**src/rtl/router_pkg.sv**
```systemverilog
// Shared types and helpers for the mesh router input port:
// port numbering, flit layout, input-unit states and the XY routing function.
package router_pkg;

    localparam int NUM_PORTS  = 5;
    localparam int PORT_N     = 0;
    localparam int PORT_S     = 1;
    localparam int PORT_W     = 2;
    localparam int PORT_E     = 3;
    localparam int PORT_LOCAL = 4;

    localparam int FLIT_DATA_W = 32;
    localparam int HEAD_BIT    = FLIT_DATA_W + 1;
    localparam int TAIL_BIT    = FLIT_DATA_W;
    typedef logic [FLIT_DATA_W+1:0] flit_t;

    // Coordinates are zero-extended to this width before comparing, so one
    // function serves any X_W/Y_W that fits in a payload.
    localparam int COORD_W = 32;
    typedef logic [COORD_W-1:0] coord_t;

    typedef enum logic [1:0] {
        IDLE    = 2'd0,
        REQUEST = 2'd1,
        FORWARD = 2'd2
    } state_t;

    // Dimension-order routing: resolve X first, then Y, else deliver locally.
    function automatic logic [NUM_PORTS-1:0] xy_route(
        input coord_t dest_x,
        input coord_t dest_y,
        input coord_t pos_x,
        input coord_t pos_y
    );
        logic [NUM_PORTS-1:0] route;
        route = '0;
        if (dest_x > pos_x) begin
            route[PORT_E] = 1'b1;
        end else if (dest_x < pos_x) begin
            route[PORT_W] = 1'b1;
        end else if (dest_y > pos_y) begin
            route[PORT_N] = 1'b1;
        end else if (dest_y < pos_y) begin
            route[PORT_S] = 1'b1;
        end else begin
            route[PORT_LOCAL] = 1'b1;
        end
        return route;
    endfunction

endpackage

```
**src/rtl/router_input_fifo.sv**
```systemverilog
// Small circular flit buffer; the head entry is read combinationally so the
// routing logic sees a flit the cycle after it was written.
module router_input_fifo #(
    parameter int DEPTH = 4,
    parameter int WIDTH = 34
) (
    input  logic             clk,
    input  logic             rst,
    input  logic             push,
    input  logic [WIDTH-1:0] din,
    input  logic             pop,
    output logic             full,
    output logic             empty,
    output logic [WIDTH-1:0] top
);

    localparam int PTR_W = $clog2(DEPTH);
    localparam int CNT_W = PTR_W + 1;

    logic [WIDTH-1:0] mem [DEPTH];
    logic [PTR_W-1:0] wr_ptr_reg;
    logic [PTR_W-1:0] rd_ptr_reg;
    logic [CNT_W-1:0] count_reg;
    logic             do_push;
    logic             do_pop;

    // A pop never frees space for a simultaneous push when full.
    assign do_push = push && !full;
    assign do_pop  = pop && !empty;

    always_ff @(posedge clk) begin
        if (rst) begin
            wr_ptr_reg <= '0;
            rd_ptr_reg <= '0;
            count_reg  <= '0;
        end else begin
            if (do_push) begin
                wr_ptr_reg <= wr_ptr_reg + 1'b1;
            end
            if (do_pop) begin
                rd_ptr_reg <= rd_ptr_reg + 1'b1;
            end
            if (do_push && !do_pop) begin
                count_reg <= count_reg + 1'b1;
            end else if (do_pop && !do_push) begin
                count_reg <= count_reg - 1'b1;
            end
        end
    end

    always_ff @(posedge clk) begin
        if (do_push) begin
            mem[wr_ptr_reg] <= din;
        end
    end

    assign full  = (count_reg == CNT_W'(DEPTH));
    assign empty = (count_reg == '0);
    assign top   = mem[rd_ptr_reg];

endmodule

```
**src/rtl/router_input_unit.sv**
```systemverilog
// Input port of a 5-port wormhole mesh router: buffers flits, routes each
// head XY, requests an output and streams the packet through the crossbar.
module router_input_unit
    import router_pkg::*;
#(
    parameter int DATA_W = 32,
    parameter int DEPTH  = 4,
    parameter int X_W    = 3,
    parameter int Y_W    = 3
) (
    input  logic                 clk,
    input  logic                 rst,
    input  logic [X_W-1:0]       position_x,
    input  logic [Y_W-1:0]       position_y,
    input  logic                 in_valid,
    input  logic [DATA_W+1:0]    in_flit,
    output logic                 in_ready,
    output logic [NUM_PORTS-1:0] request,
    input  logic [NUM_PORTS-1:0] grant,
    input  logic [NUM_PORTS-1:0] grant_valid,
    input  logic [NUM_PORTS-1:0] out_ready,
    output logic [NUM_PORTS-1:0] forwarding_head,
    output logic [NUM_PORTS-1:0] forwarding_tail,
    output logic [NUM_PORTS-1:0] out_sel,
    output logic [DATA_W+1:0]    out_flit,
    output logic                 protocol_error
);

    localparam int FLIT_W = DATA_W + 2;

    logic                 fifo_full;
    logic                 fifo_empty;
    logic                 push;
    logic                 pop;
    logic [FLIT_W-1:0]    top_flit;
    logic                 top_head;
    logic                 top_tail;
    logic [X_W-1:0]       dest_x;
    logic [Y_W-1:0]       dest_y;
    logic                 req_fire;
    logic                 fwd_fire;
    state_t               state_reg;
    state_t               state_next;
    logic [NUM_PORTS-1:0] route_reg;
    logic [NUM_PORTS-1:0] route_next;

    assign in_ready = !fifo_full && !rst;
    assign push     = in_valid && in_ready;

    router_input_fifo #(
        .DEPTH (DEPTH),
        .WIDTH (FLIT_W)
    ) u_fifo (
        .clk   (clk),
        .rst   (rst),
        .push  (push),
        .din   (in_flit),
        .pop   (pop),
        .full  (fifo_full),
        .empty (fifo_empty),
        .top   (top_flit)
    );

    assign top_head = top_flit[DATA_W+1];
    assign top_tail = top_flit[DATA_W];
    assign dest_x   = top_flit[X_W-1:0];
    assign dest_y   = top_flit[X_W+Y_W-1:X_W];
    assign out_flit = top_flit;

    // Head needs a valid grant; once locked the arbiter drops grant_valid,
    // so body flits only wait for downstream space.
    assign req_fire = |(grant & grant_valid & route_reg & out_ready);
    assign fwd_fire = !fifo_empty && |(route_reg & out_ready);

    always_ff @(posedge clk) begin
        if (rst) begin
            state_reg <= IDLE;
            route_reg <= '0;
        end else begin
            state_reg <= state_next;
            route_reg <= route_next;
        end
    end

    always_comb begin
        state_next = state_reg;
        route_next = route_reg;
        case (state_reg)
            IDLE: begin
                if (!fifo_empty && top_head) begin
                    route_next = xy_route(coord_t'(dest_x), coord_t'(dest_y),
                                          coord_t'(position_x), coord_t'(position_y));
                    state_next = REQUEST;
                end
            end
            REQUEST: begin
                if (req_fire) begin
                    state_next = top_tail ? IDLE : FORWARD;
                end
            end
            FORWARD: begin
                if (fwd_fire && top_tail) begin
                    state_next = IDLE;
                end
            end
            default: state_next = IDLE;
        endcase
    end

    always_comb begin
        pop             = 1'b0;
        protocol_error  = 1'b0;
        request         = '0;
        out_sel         = '0;
        forwarding_head = '0;
        forwarding_tail = '0;
        if (!rst) begin
            case (state_reg)
                IDLE: begin
                    if (!fifo_empty && !top_head) begin
                        pop            = 1'b1;
                        protocol_error = 1'b1;
                    end
                end
                REQUEST: begin
                    request = route_reg;
                    if (req_fire) begin
                        pop             = 1'b1;
                        out_sel         = route_reg;
                        forwarding_head = route_reg;
                        if (top_tail) begin
                            forwarding_tail = route_reg;
                        end
                    end
                end
                FORWARD: begin
                    request = route_reg;
                    if (fwd_fire) begin
                        pop     = 1'b1;
                        out_sel = route_reg;
                        if (top_tail) begin
                            forwarding_tail = route_reg;
                        end
                    end
                end
                default: ;
            endcase
        end
    end

endmodule

```
**config.mk**
```make
export PLATFORM = ihp-sg13g2
export DESIGN_NAME = router_input_unit
export DESIGN_NICKNAME = d
export VERILOG_FILES = /design/src/rtl/router_pkg.sv /design/src/rtl/router_input_fifo.sv /design/src/rtl/router_input_unit.sv
export SDC_FILE = /design/constraint.sdc
export NUM_CORES = 1
export LEC_CHECK = 0
export ABC_AREA = 1
export CAP_MARGIN = 20
export CORE_ASPECT_RATIO = 0.5
export CORE_MARGIN = 18
export CORE_UTILIZATION = 25
export DETAILED_ROUTE_END_ITERATION = 12
export DONT_BUFFER_PORTS = 1
export PLACE_DENSITY = 0.41
export SLEW_MARGIN = 0
export SYNTH_ARGS = -nofsm -noshare
export SYNTH_HDL_FRONTEND = slang
export SYNTH_SLANG_ARGS = --single-unit
```
**constraint.sdc**
```tcl
create_clock -name clk -period 1.45 [get_ports clk]
set_input_delay 0.29 -clock clk [delete_from_list [all_inputs] [get_ports clk]]
set_output_delay 0.29 -clock clk [all_outputs]
set_load 0.02 [all_outputs]
```
==> results of run 1 <==
## repair_timing
item | in CTS | in global routing
pin swaps | 28 | 52
resized for setup | 112 | 119
setup buffers | 39 | 40
setup endpoints to repair | 46 | 127
## layer usage
layer / track usage [%] / vias up / wire length [um]
Metal5: 0 / - / 0
Metal4: 0.00598 / 0 / 338
Metal3: 8.33 / 59 / 12400
Metal2: 13.3 / 2851 / 17100
Metal1: - / 3537 / -
## synthesized netlist by cell type, types with 4 or more instances
master,count
nor3_1,20
a21oi_2,4
o21ai_1,151
nand2_1,230
buf_1,36
nand3_1,12
nor2_1,15
buf_2,10
a22oi_1,29
a21oi_1,76
dfrbpq_1,152
nand2b_1,5
nand2_2,12
nor2_2,7
inv_1,70
and2_1,6
buf_4,6
## where the power goes
group	internal (mW)	total (mW)	switching, mW
registers	7.12	7.51	0.397
clock network	4.90	6.66	1.75
logic	1.87	3.82	1.95
## worst reg2reg max path, stage delays in order (launching register included)
cell      delay [ns]
dfrbpq_2        0.20
nand2_2         0.07
nand2_2         0.04
nand2b_1        0.10
buf_1           0.09
buf_1           0.08
buf_1           0.08
buf_1           0.07
buf_1           0.07
buf_1           0.06
buf_1           0.07
buf_1           0.07
buf_1           0.06
buf_1           0.07
buf_1           0.08
nand2_1         0.05
o21ai_1         0.11
a21oi_2         0.08
## layout make-up
class                   count  area, um^2
clock inverters             8        43.5
repair buffers            213        2900
inverters                  72         428
flip-flops and latches    152        7460
multi-input cells         577        5340
fillers                  3440       33700
clock buffers              49        2220
tie cells                 152        1100
## path summary, 6_finish.rpt
| check | to | start | depth (start not counted) | slack (ns) |
|---|---|---|---|---|
| hold reg to reg | u_fifo.mem[0][1] | u_fifo.mem[0][1] | 2 | 0.28 |
| hold / removal | u_fifo.count_reg[1] | rst | 1 | 0.06 |
| setup / recovery | state_reg[1] | route_reg[1] | 17 | -0.11 |
| setup reg to reg | state_reg[1] | route_reg[1] | 17 | -0.11 |
## cell families (layout without fill, tap and decap cells)
group	Yosys count	count (layout)	share of synthesized area, %
compound gates	260	260	18.1
buf+inv	130	342	7.84
flops	152	152	55.4
other cells	1	152	0.0540
simple gates	317	317	18.6
==> reports/metrics.cfg, run 1 <==
[run_status]
status = finished with violations
failed_checks = max-fanout violations, negative setup slack

[worst_setup_path]
crit_arrival_ns = 1.72
path_cells = nand2_2 > nand2_2 > nand2b_1 > buf_1 > buf_1 > buf_1 > buf_1 > buf_1 > buf_1 > buf_1 > buf_1 > buf_1 > buf_1 > buf_1 > nand2_1 > o21ai_1 > a21oi_2
cp_max_fo = 2
critical_path_buf_inv_count = 11
cp_slowest_cell = dfrbpq_2
crit_family = buffers and inverters
cpMostUsedCell = buf_1
cp.required_ns = 1.62
cp-end-kind = register
critPathKind = reg -> reg
critPathLaunchType = register
critPathMaxStageDelay_ns = 0.20

[logic_synthesis]
ys_warn_count = 1
synth_cell_type_count = 27
synth-main-ff-cell = dfrbpq_1
syn_inst = 860
synth_top_area_share_pct = 55.4
synthTopCellsByArea = dfrbpq_1 55%, nand2_1 12%, o21ai_1 10%, a21oi_1 5.1%, inv_1 2.8%
syn-cell-area_mm2 = 0.0134
yosysSeqAreaShare_pct = 55.4
yosysTopAreaCell = dfrbpq_1
ys_ff_latch = 152
synth_area_per_cell_um2 = 15.6

[timing]
setup_viol = 19
skew_ns = 0.00376
rsz0062_at_grt = yes
fin_crit_ns = 1.56
fin_hold_ws_ns = 0.0581
drv_fanout = 1
final.period_utilization_pct = 107
fmax_mhz = 642
relSlewSlack_pct = 86.3
worst_slew_pin_slew_ns = 0.345
final-hold-violation-count = 0
layout_setup_ws_ns = -0.108
final_max_slew_viol_count = 0
finalSetupTns_ns = -1.13

[global_routing]
grt_antenna_before_repair = 0
grt_pass1_wl_um = 44600
grt_pass1_vias = 6563
grt.overflow.total = 0
grt_max_degree = 31
grt_usage_pct = 5.28

[die]
start_util_pct = 25.2
taps = 0
die_h_um = 200
core_mm2 = 0.0532
die_area_mm2 = 0.0727
pin_count = 114
dieWidth_um = 364
num_rows = 43

[placement]
dp.cells = 1100
placed_cell_area_mm2 = 0.0152
place.gp.congestion = 0.456
dpl.hpwl_um = 22200
place_worst_setup_slack_ns = 0.0322
numPortBuffers = 0

[clock_tree]
clock-sinks = 152
holdBufCountCts = 0
cts_tree = built
ctsLongestPathBuffers = 3
root_buffer = buf_16
insertion_delay_ns = 0.29
clkTransAtPathRegs_ns = 0.02
h-tree-depth = 5
cts_buffers = 49

[layout]
final_common_cell = nand2_1
area_growth_syn_to_layout_pct = 45.1
mostFrequentLayoutCells = 211 x nand2_1, 152 x tiehi, 151 x o21ai_1
largest_reg_flops = 136
stdcell_count = 1223
drive_gt1_share_pct = 23.4
final_util_pct = 36.6
antenna_cells = 0
final_area_mm2 = 0.0195
nets = 1275

[drt]
drt-pass1-iter-count = 6
final_antenna_net_count = 0
viasPerCell = 5.27
wl_per_cell_um = 24.3
vias = 6447
postRouteWirelength_um = 29800
drc = 0
drt_iter0_markers = 210

[min_path]
hp-class = in -> reg

[power_and_ir_drop]
finalPower_mw = 18.0
power_density_mw_per_mm2 = 923
leakagePower_nw = 2240
peakVddDrop_uv = 11200

[job]
cap_violations = 0

Power figures use the tool's default switching activity.
==> run 2, diff against run 1 <==
--- a/config.mk
+++ b/config.mk
@@ -7,7 +7,7 @@
 export LEC_CHECK = 0
 export ABC_AREA = 1
 export CAP_MARGIN = 20
-export CORE_ASPECT_RATIO = 0.5
+export CORE_ASPECT_RATIO = 0.75
 export CORE_MARGIN = 18
 export CORE_UTILIZATION = 25
 export DETAILED_ROUTE_END_ITERATION = 12
==> reports/metrics.cfg, run 2 (same netlist as run 1, synthesis figures left out) <==
[layout]
drive_gt1_share_pct = 26.2  ; +2.8 points
fillerInstances = 3436  ; -0.12%
area_growth_syn_to_layout_pct = 40.4
final_common_cell = nand2_1
nets = 1237  ; -3.0%
mostFrequentLayoutCells = 210 x nand2_1, 152 x tiehi, 151 x o21ai_1
largest_reg_flops = 136  ; unchanged
antenna_cells = 0  ; unchanged

[job]
cap_violations = 0  ; unchanged

[min_path]
hp-class = in -> reg
hold_end = u_fifo.count_reg[2]
holdPathStages = 3  ; +2
hp-start = rst

[die]
dieWidth_um = 304  ; -17%
die_area_mm2 = 0.0719  ; -1.2%
pin_count = 114  ; unchanged
num_rows = 52  ; +21%
die_h_um = 237  ; +18%
start_util_pct = 25.6  ; +0.32 points
core_mm2 = 0.0526  ; -1.2%
taps = 0  ; unchanged

[drt]
drt-pass1-iter-count = 4  ; -2
postRouteWirelength_um = 29600  ; -0.46%
drc = 0  ; unchanged
dr_wl_metal3_um = 13600  ; +10%
viasPerCell = 5.26  ; -0.28%
wl_metal2_um = 15900  ; -7.0%
vias = 6229  ; -3.4%
wl_per_cell_um = 25.0  ; +2.7%
final_antenna_net_count = 0  ; unchanged
dr_wl_metal4_um = 126  ; -63%
drt_iter0_markers = 250  ; +19%

[worst_setup_path]
reg2reg_depth = 13  ; -4
critPathLaunchType = register
cp.required_ns = 1.16  ; -0.46 ns
cp-end-kind = output pin
reg2reg_to = route_reg[0]
cp_max_fo = 5  ; +3
critPathKind = reg -> out
path_cells = nand2_2 > inv_2 > nand3_1 > nand3_1 > nand2_2 > inv_2 > nor2b_2 > nor3_2 > and2_2
critPathMaxStageDelay_ns = 0.20  ; about the same
r2r_setup_slack_ns = -0.04  ; +0.07 ns
cp_slowest_cell = dfrbpq_2
crit_arrival_ns = 1.33  ; -0.39 ns

[power_and_ir_drop]
peakVddDrop_uv = 10100  ; -9.7%
power_density_mw_per_mm2 = 876  ; -5.1%
finalPower_mw = 16.5  ; -8.2%
leakagePower_nw = 2220  ; -0.78%

[global_routing]
grt_usage_pct = 5.39  ; +0.12 points
grt_max_degree = 20  ; -35%
grt_antenna_before_repair = 0  ; unchanged
grt.overflow.total = 0  ; unchanged
grt_pass1_vias = 6618  ; +0.84%
grt_pass1_wl_um = 44500  ; -0.31%

[timing]
worst_slew_pin_slew_ns = 0.324  ; -0.0203 ns
fmax_mhz = 617  ; -3.9%
setup_viol = 41  ; +22
relSlewSlack_pct = 87.1  ; +0.81 points
final_max_slew_viol_count = 0  ; unchanged
rsz0062_at_grt = yes
final.period_utilization_pct = 112  ; +4.3 points
layout_setup_ws_ns = -0.171  ; -0.0627 ns
skew_ns = 0.00352  ; -0.000240 ns
fin_crit_ns = 1.62  ; +0.0627 ns
final-hold-violation-count = 0  ; unchanged
drv_fanout = 1  ; unchanged

[clock_tree]
cts_buffers = 49  ; unchanged
ctsLongestPathBuffers = 3  ; unchanged
clock-sinks = 152  ; unchanged
cts_tree = built
insertion_delay_ns = 0.37  ; +0.08 ns
clkTransAtPathRegs_ns = 0.03  ; about the same
root_buffer = buf_8
h-tree-depth = 5  ; unchanged

[run_status]
failed_checks = max-fanout violations, negative setup slack
status = finished with violations

[placement]
dpl.hpwl_um = 21900  ; -1.2%
place_worst_setup_slack_ns = 0.0690  ; +0.0368 ns
place.gp.congestion = 0.478  ; +4.9%
numPortBuffers = 0  ; unchanged

[run 2: metrics by stage]
stage	utilization, %	cell area, um^2	instances	hold WS, ns	TNS [ns]
after floorplan	-	14500	1011	0.257	-0.0255
after global placement	28.8	15200	1085	0.279	0
after CTS	34.6	18200	1169	0.0595	-4.08
after detailed placement	28.8	15200	1085	0.281	0
final	35.9	18900	1185	0.0730	-3.10
after global routing	35.9	18900	1185	0.0569	-8.55
[run 2: power by group]
| part | switching [mW] | internal (mW) |
|---|---|---|
| Combinational | 2.01 | 2.20 |
| Sequential | 0.417 | 7.11 |
| Clock | 1.50 | 3.29 |
| Total | 3.93 | 12.6 |
[run 2: how the worst max path moves through the flow]
stage,from,end
after global routing,route_reg[2],forwarding_tail[1]
after global placement,register,route_reg[0]
final,route_reg[2],forwarding_tail[1]
after CTS,route_reg[1],forwarding_tail[3]
after floorplan,out_ready[3],forwarding_tail[0]
after detailed placement,register,route_reg[0]
[run 2: routing by layer]
metal	share of wire [%]	global-route usage (%)	up-vias
Metal2	54	12.6	2737
Metal5	0	0	-
Metal3	46	9.35	31
Metal1	-	-	3461
Metal4	0.43	0	0
[run 2: final cells by class]
type                            count  area, um^2  share of cell area (%)
Clock buffer                       49        1500                    7.97
Clock inverter                      8        43.5                   0.231
Inverter                           72         454                    2.41
Multi-Input combinational cell    577        5440                    28.8
Sequential cell                   152        7460                    39.5
Tie cell                          152        1100                    5.85
Timing Repair Buffer              175        2860                    15.2
[run 2: critical path: cells and delay by family (launching register included)]
family | cells | cell delay, ns
and+or+nand+nor | 7 | 0.69
buffers and inverters | 2 | 0.08
DFF | 1 | 0.20
[run 2: repair_timing]
action                                  in CTS  in global routing
endpoints found under the setup margin      50                 63
resized for setup                          186                 78
endpoints found under the hold margin       12                  0
pin swaps                                   44                 57
setup buffers                               26                 20
hold buffers                                 1                  0
==> run 3, diff against run 2 <==
==> constraint.sdc (replaced) <==
create_clock -name clk -period 1.6 [get_ports clk]
set_input_delay 0.32 -clock clk [delete_from_list [all_inputs] [get_ports clk]]
set_output_delay 0.32 -clock clk [all_outputs]
set_load 0.02 [all_outputs]
==> reports/metrics.cfg, run 3 (same netlist as run 1, synthesis figures left out) <==
[run_status]
status = finished with violations
failed_checks = max-fanout violations, negative setup slack

[layout]
fillerInstances = 3465  ; +0.84%
area_growth_syn_to_layout_pct = 34.9
multi_input_area_mm2 = 0.00514  ; -5.5%
largest_reg_flops = 136  ; unchanged
seq_area_mm2 = 0.00746  ; unchanged
final_common_cell = nand2_1
mostFrequentLayoutCells = 213 x nand2_1, 152 x tiehi, 151 x o21ai_1
drive_gt1_share_pct = 19.8  ; -6.4 points
final_area_mm2 = 0.0181  ; -3.9%
antenna_cells = 0  ; unchanged
nets = 1229  ; -0.65%

[global_routing]
grt_pass1_vias = 6530  ; -1.3%
grt_max_degree = 28  ; +40%
grt_antenna_before_repair = 0  ; unchanged
grt.overflow.total = 0  ; unchanged
grt_pass1_wl_um = 43700  ; -1.7%
grt_usage_pct = 5.29  ; -0.10 points

[clock_tree]
root_buffer = buf_8
clkTransAtPathRegs_ns = 0.03  ; about the same
cts_tree = built
insertion_delay_ns = 0.37  ; about the same
cts_buffers = 49  ; unchanged
clock-sinks = 152  ; unchanged
ctsLongestPathBuffers = 3  ; unchanged
h-tree-depth = 5  ; unchanged

[drt]
drc = 0  ; unchanged
final_antenna_net_count = 0  ; unchanged
vias = 6172  ; -0.92%
postRouteWirelength_um = 28800  ; -2.9%
viasPerCell = 5.24  ; -0.24%
drt-pass1-iter-count = 4  ; unchanged
wl_per_cell_um = 24.5  ; -2.2%
drt_iter0_markers = 160  ; -36%

[power_and_ir_drop]
power_density_mw_per_mm2 = 790  ; -9.9%
leakagePower_nw = 2260  ; +1.4%
peakVddDrop_uv = 10800  ; +7.1%

[die]
taps = 0  ; unchanged
num_rows = 52  ; unchanged
die_h_um = 237  ; unchanged
start_util_pct = 25.6  ; unchanged
pin_count = 114  ; unchanged
die_area_mm2 = 0.0719  ; unchanged
dieWidth_um = 304  ; unchanged
core_mm2 = 0.0526  ; unchanged

[worst_setup_path]
cp_max_fo = 5  ; unchanged
reg2reg_to = route_reg[1]
cp.required_ns = 1.28  ; +0.12 ns
path_cells = nand2_2 > nand2_2 > nor2_2 > nand2b_1 > nand3_1 > nor2b_2 > nor3_2 > and2_2
critPathLaunchType = register
cp_slowest_cell = dfrbpq_2
critPathMaxStageDelay_ns = 0.20  ; about the same
critPathKind = reg -> out
reg2reg_depth = 14  ; +1
r2r_setup_slack_ns = 0.17  ; +0.21 ns
cpMostUsedCell = nand2_2
crit_arrival_ns = 1.28  ; -0.05 ns
cp-end-kind = output pin

[placement]
place.gp.congestion = 0.478  ; about the same
numPortBuffers = 0  ; unchanged
placed_cell_area_mm2 = 0.0151  ; -0.17%
dpl.hpwl_um = 21500  ; -1.7%

[timing]
setup_viol = 2  ; -95%
skew_ns = 0.00515  ; +0.00163 ns
fin_crit_ns = 1.60
final.period_utilization_pct = 100
worst_slew_pin_slew_ns = 0.334  ; +0.00947 ns
relSlewSlack_pct = 86.7  ; -0.38 points
finalSetupTns_ns = -0.00853  ; +3.09 ns
layout_setup_ws_ns = -0.00475  ; +0.166 ns
final-hold-violation-count = 0  ; unchanged
final_max_slew_viol_count = 0  ; unchanged
fmax_mhz = 623
drv_fanout = 1  ; unchanged
rsz0062_at_grt = yes

[min_path]
holdPathStages = 1  ; -2
hp-class = in -> reg
hp-start = rst

[job]
cap_violations = 0  ; unchanged

[run 3: final cells by class]
cell class	count	area share, %
Clock inverter	8	0.240
Sequential cell	152	41.2
Multi-Input combinational cell	577	28.4
Timing Repair Buffer	167	13.4
Tie cell	152	6.09
Inverter	72	2.47
Clock buffer	49	8.30
[run 3: how the worst max path moves through the flow]
stage / endpoint / from / slack [ns]
6_report: forwarding_tail[1] / route_reg[4] / -0.005
5_1_grt: forwarding_tail[0] / route_reg[4] / -0.14
4_1_cts: forwarding_tail[2] / route_reg[4] / -0.03
3_5_place_dp: route_reg[0] / register / 0.09
3_3_place_gp: route_reg[0] / register / 0.11
2_1_floorplan: forwarding_tail[0] / out_ready[3] / 0.08
[run 3: report_power, final]
part | internal [mW] | switching (mW) | total [mW]
Clock | 2.98 | 1.33 | 4.31
Combinational | 1.56 | 1.66 | 3.22
Sequential | 6.44 | 0.340 | 6.78
Total | 11.0 | 3.33 | 14.3
[run 3: routing by layer]
| layer | global-route usage [%] | wire length [um] | up-vias |
|---|---|---|---|
| Metal2 | 12.3 | 15500 | 2713 |
| Metal3 | 9.18 | 13100 | 27 |
| Metal1 | - | - | 3432 |
| Metal4 | 0 | 132 | 0 |
| Metal5 | 0 | 0 | - |
[run 3: repair_timing]
action                     CTS  global route
hold buffers                 2             1
setup endpoints to repair   44            49
pin swaps                   10            29
setup buffers               10            20
hold endpoints to repair     3             5
resized for setup           58           126
[run 3: critical path, delay by kind of cell (launching register included)]
family / cells / cell delay [ns]
flip-flops: 1 / 0.20
AND/OR/NAND/NOR: 8 / 0.71
[run 3: through the flow]
stage	cells	setup WS (ns)	hold slack, ns	utilization, %	total power [mW]
6_report	1177	-0.00475	0.0253	34.5	14.3
2_1_floorplan	1011	0.0849	0.257	-	8.43
5_1_grt	1177	-0.140	0.00961	34.5	15.0
3_3_place_gp	1088	0.115	0.277	28.8	9.31
3_5_place_dp	1088	0.0911	0.281	28.8	9.32
4_1_cts	1157	-0.0261	0.0000775	32.3	13.8
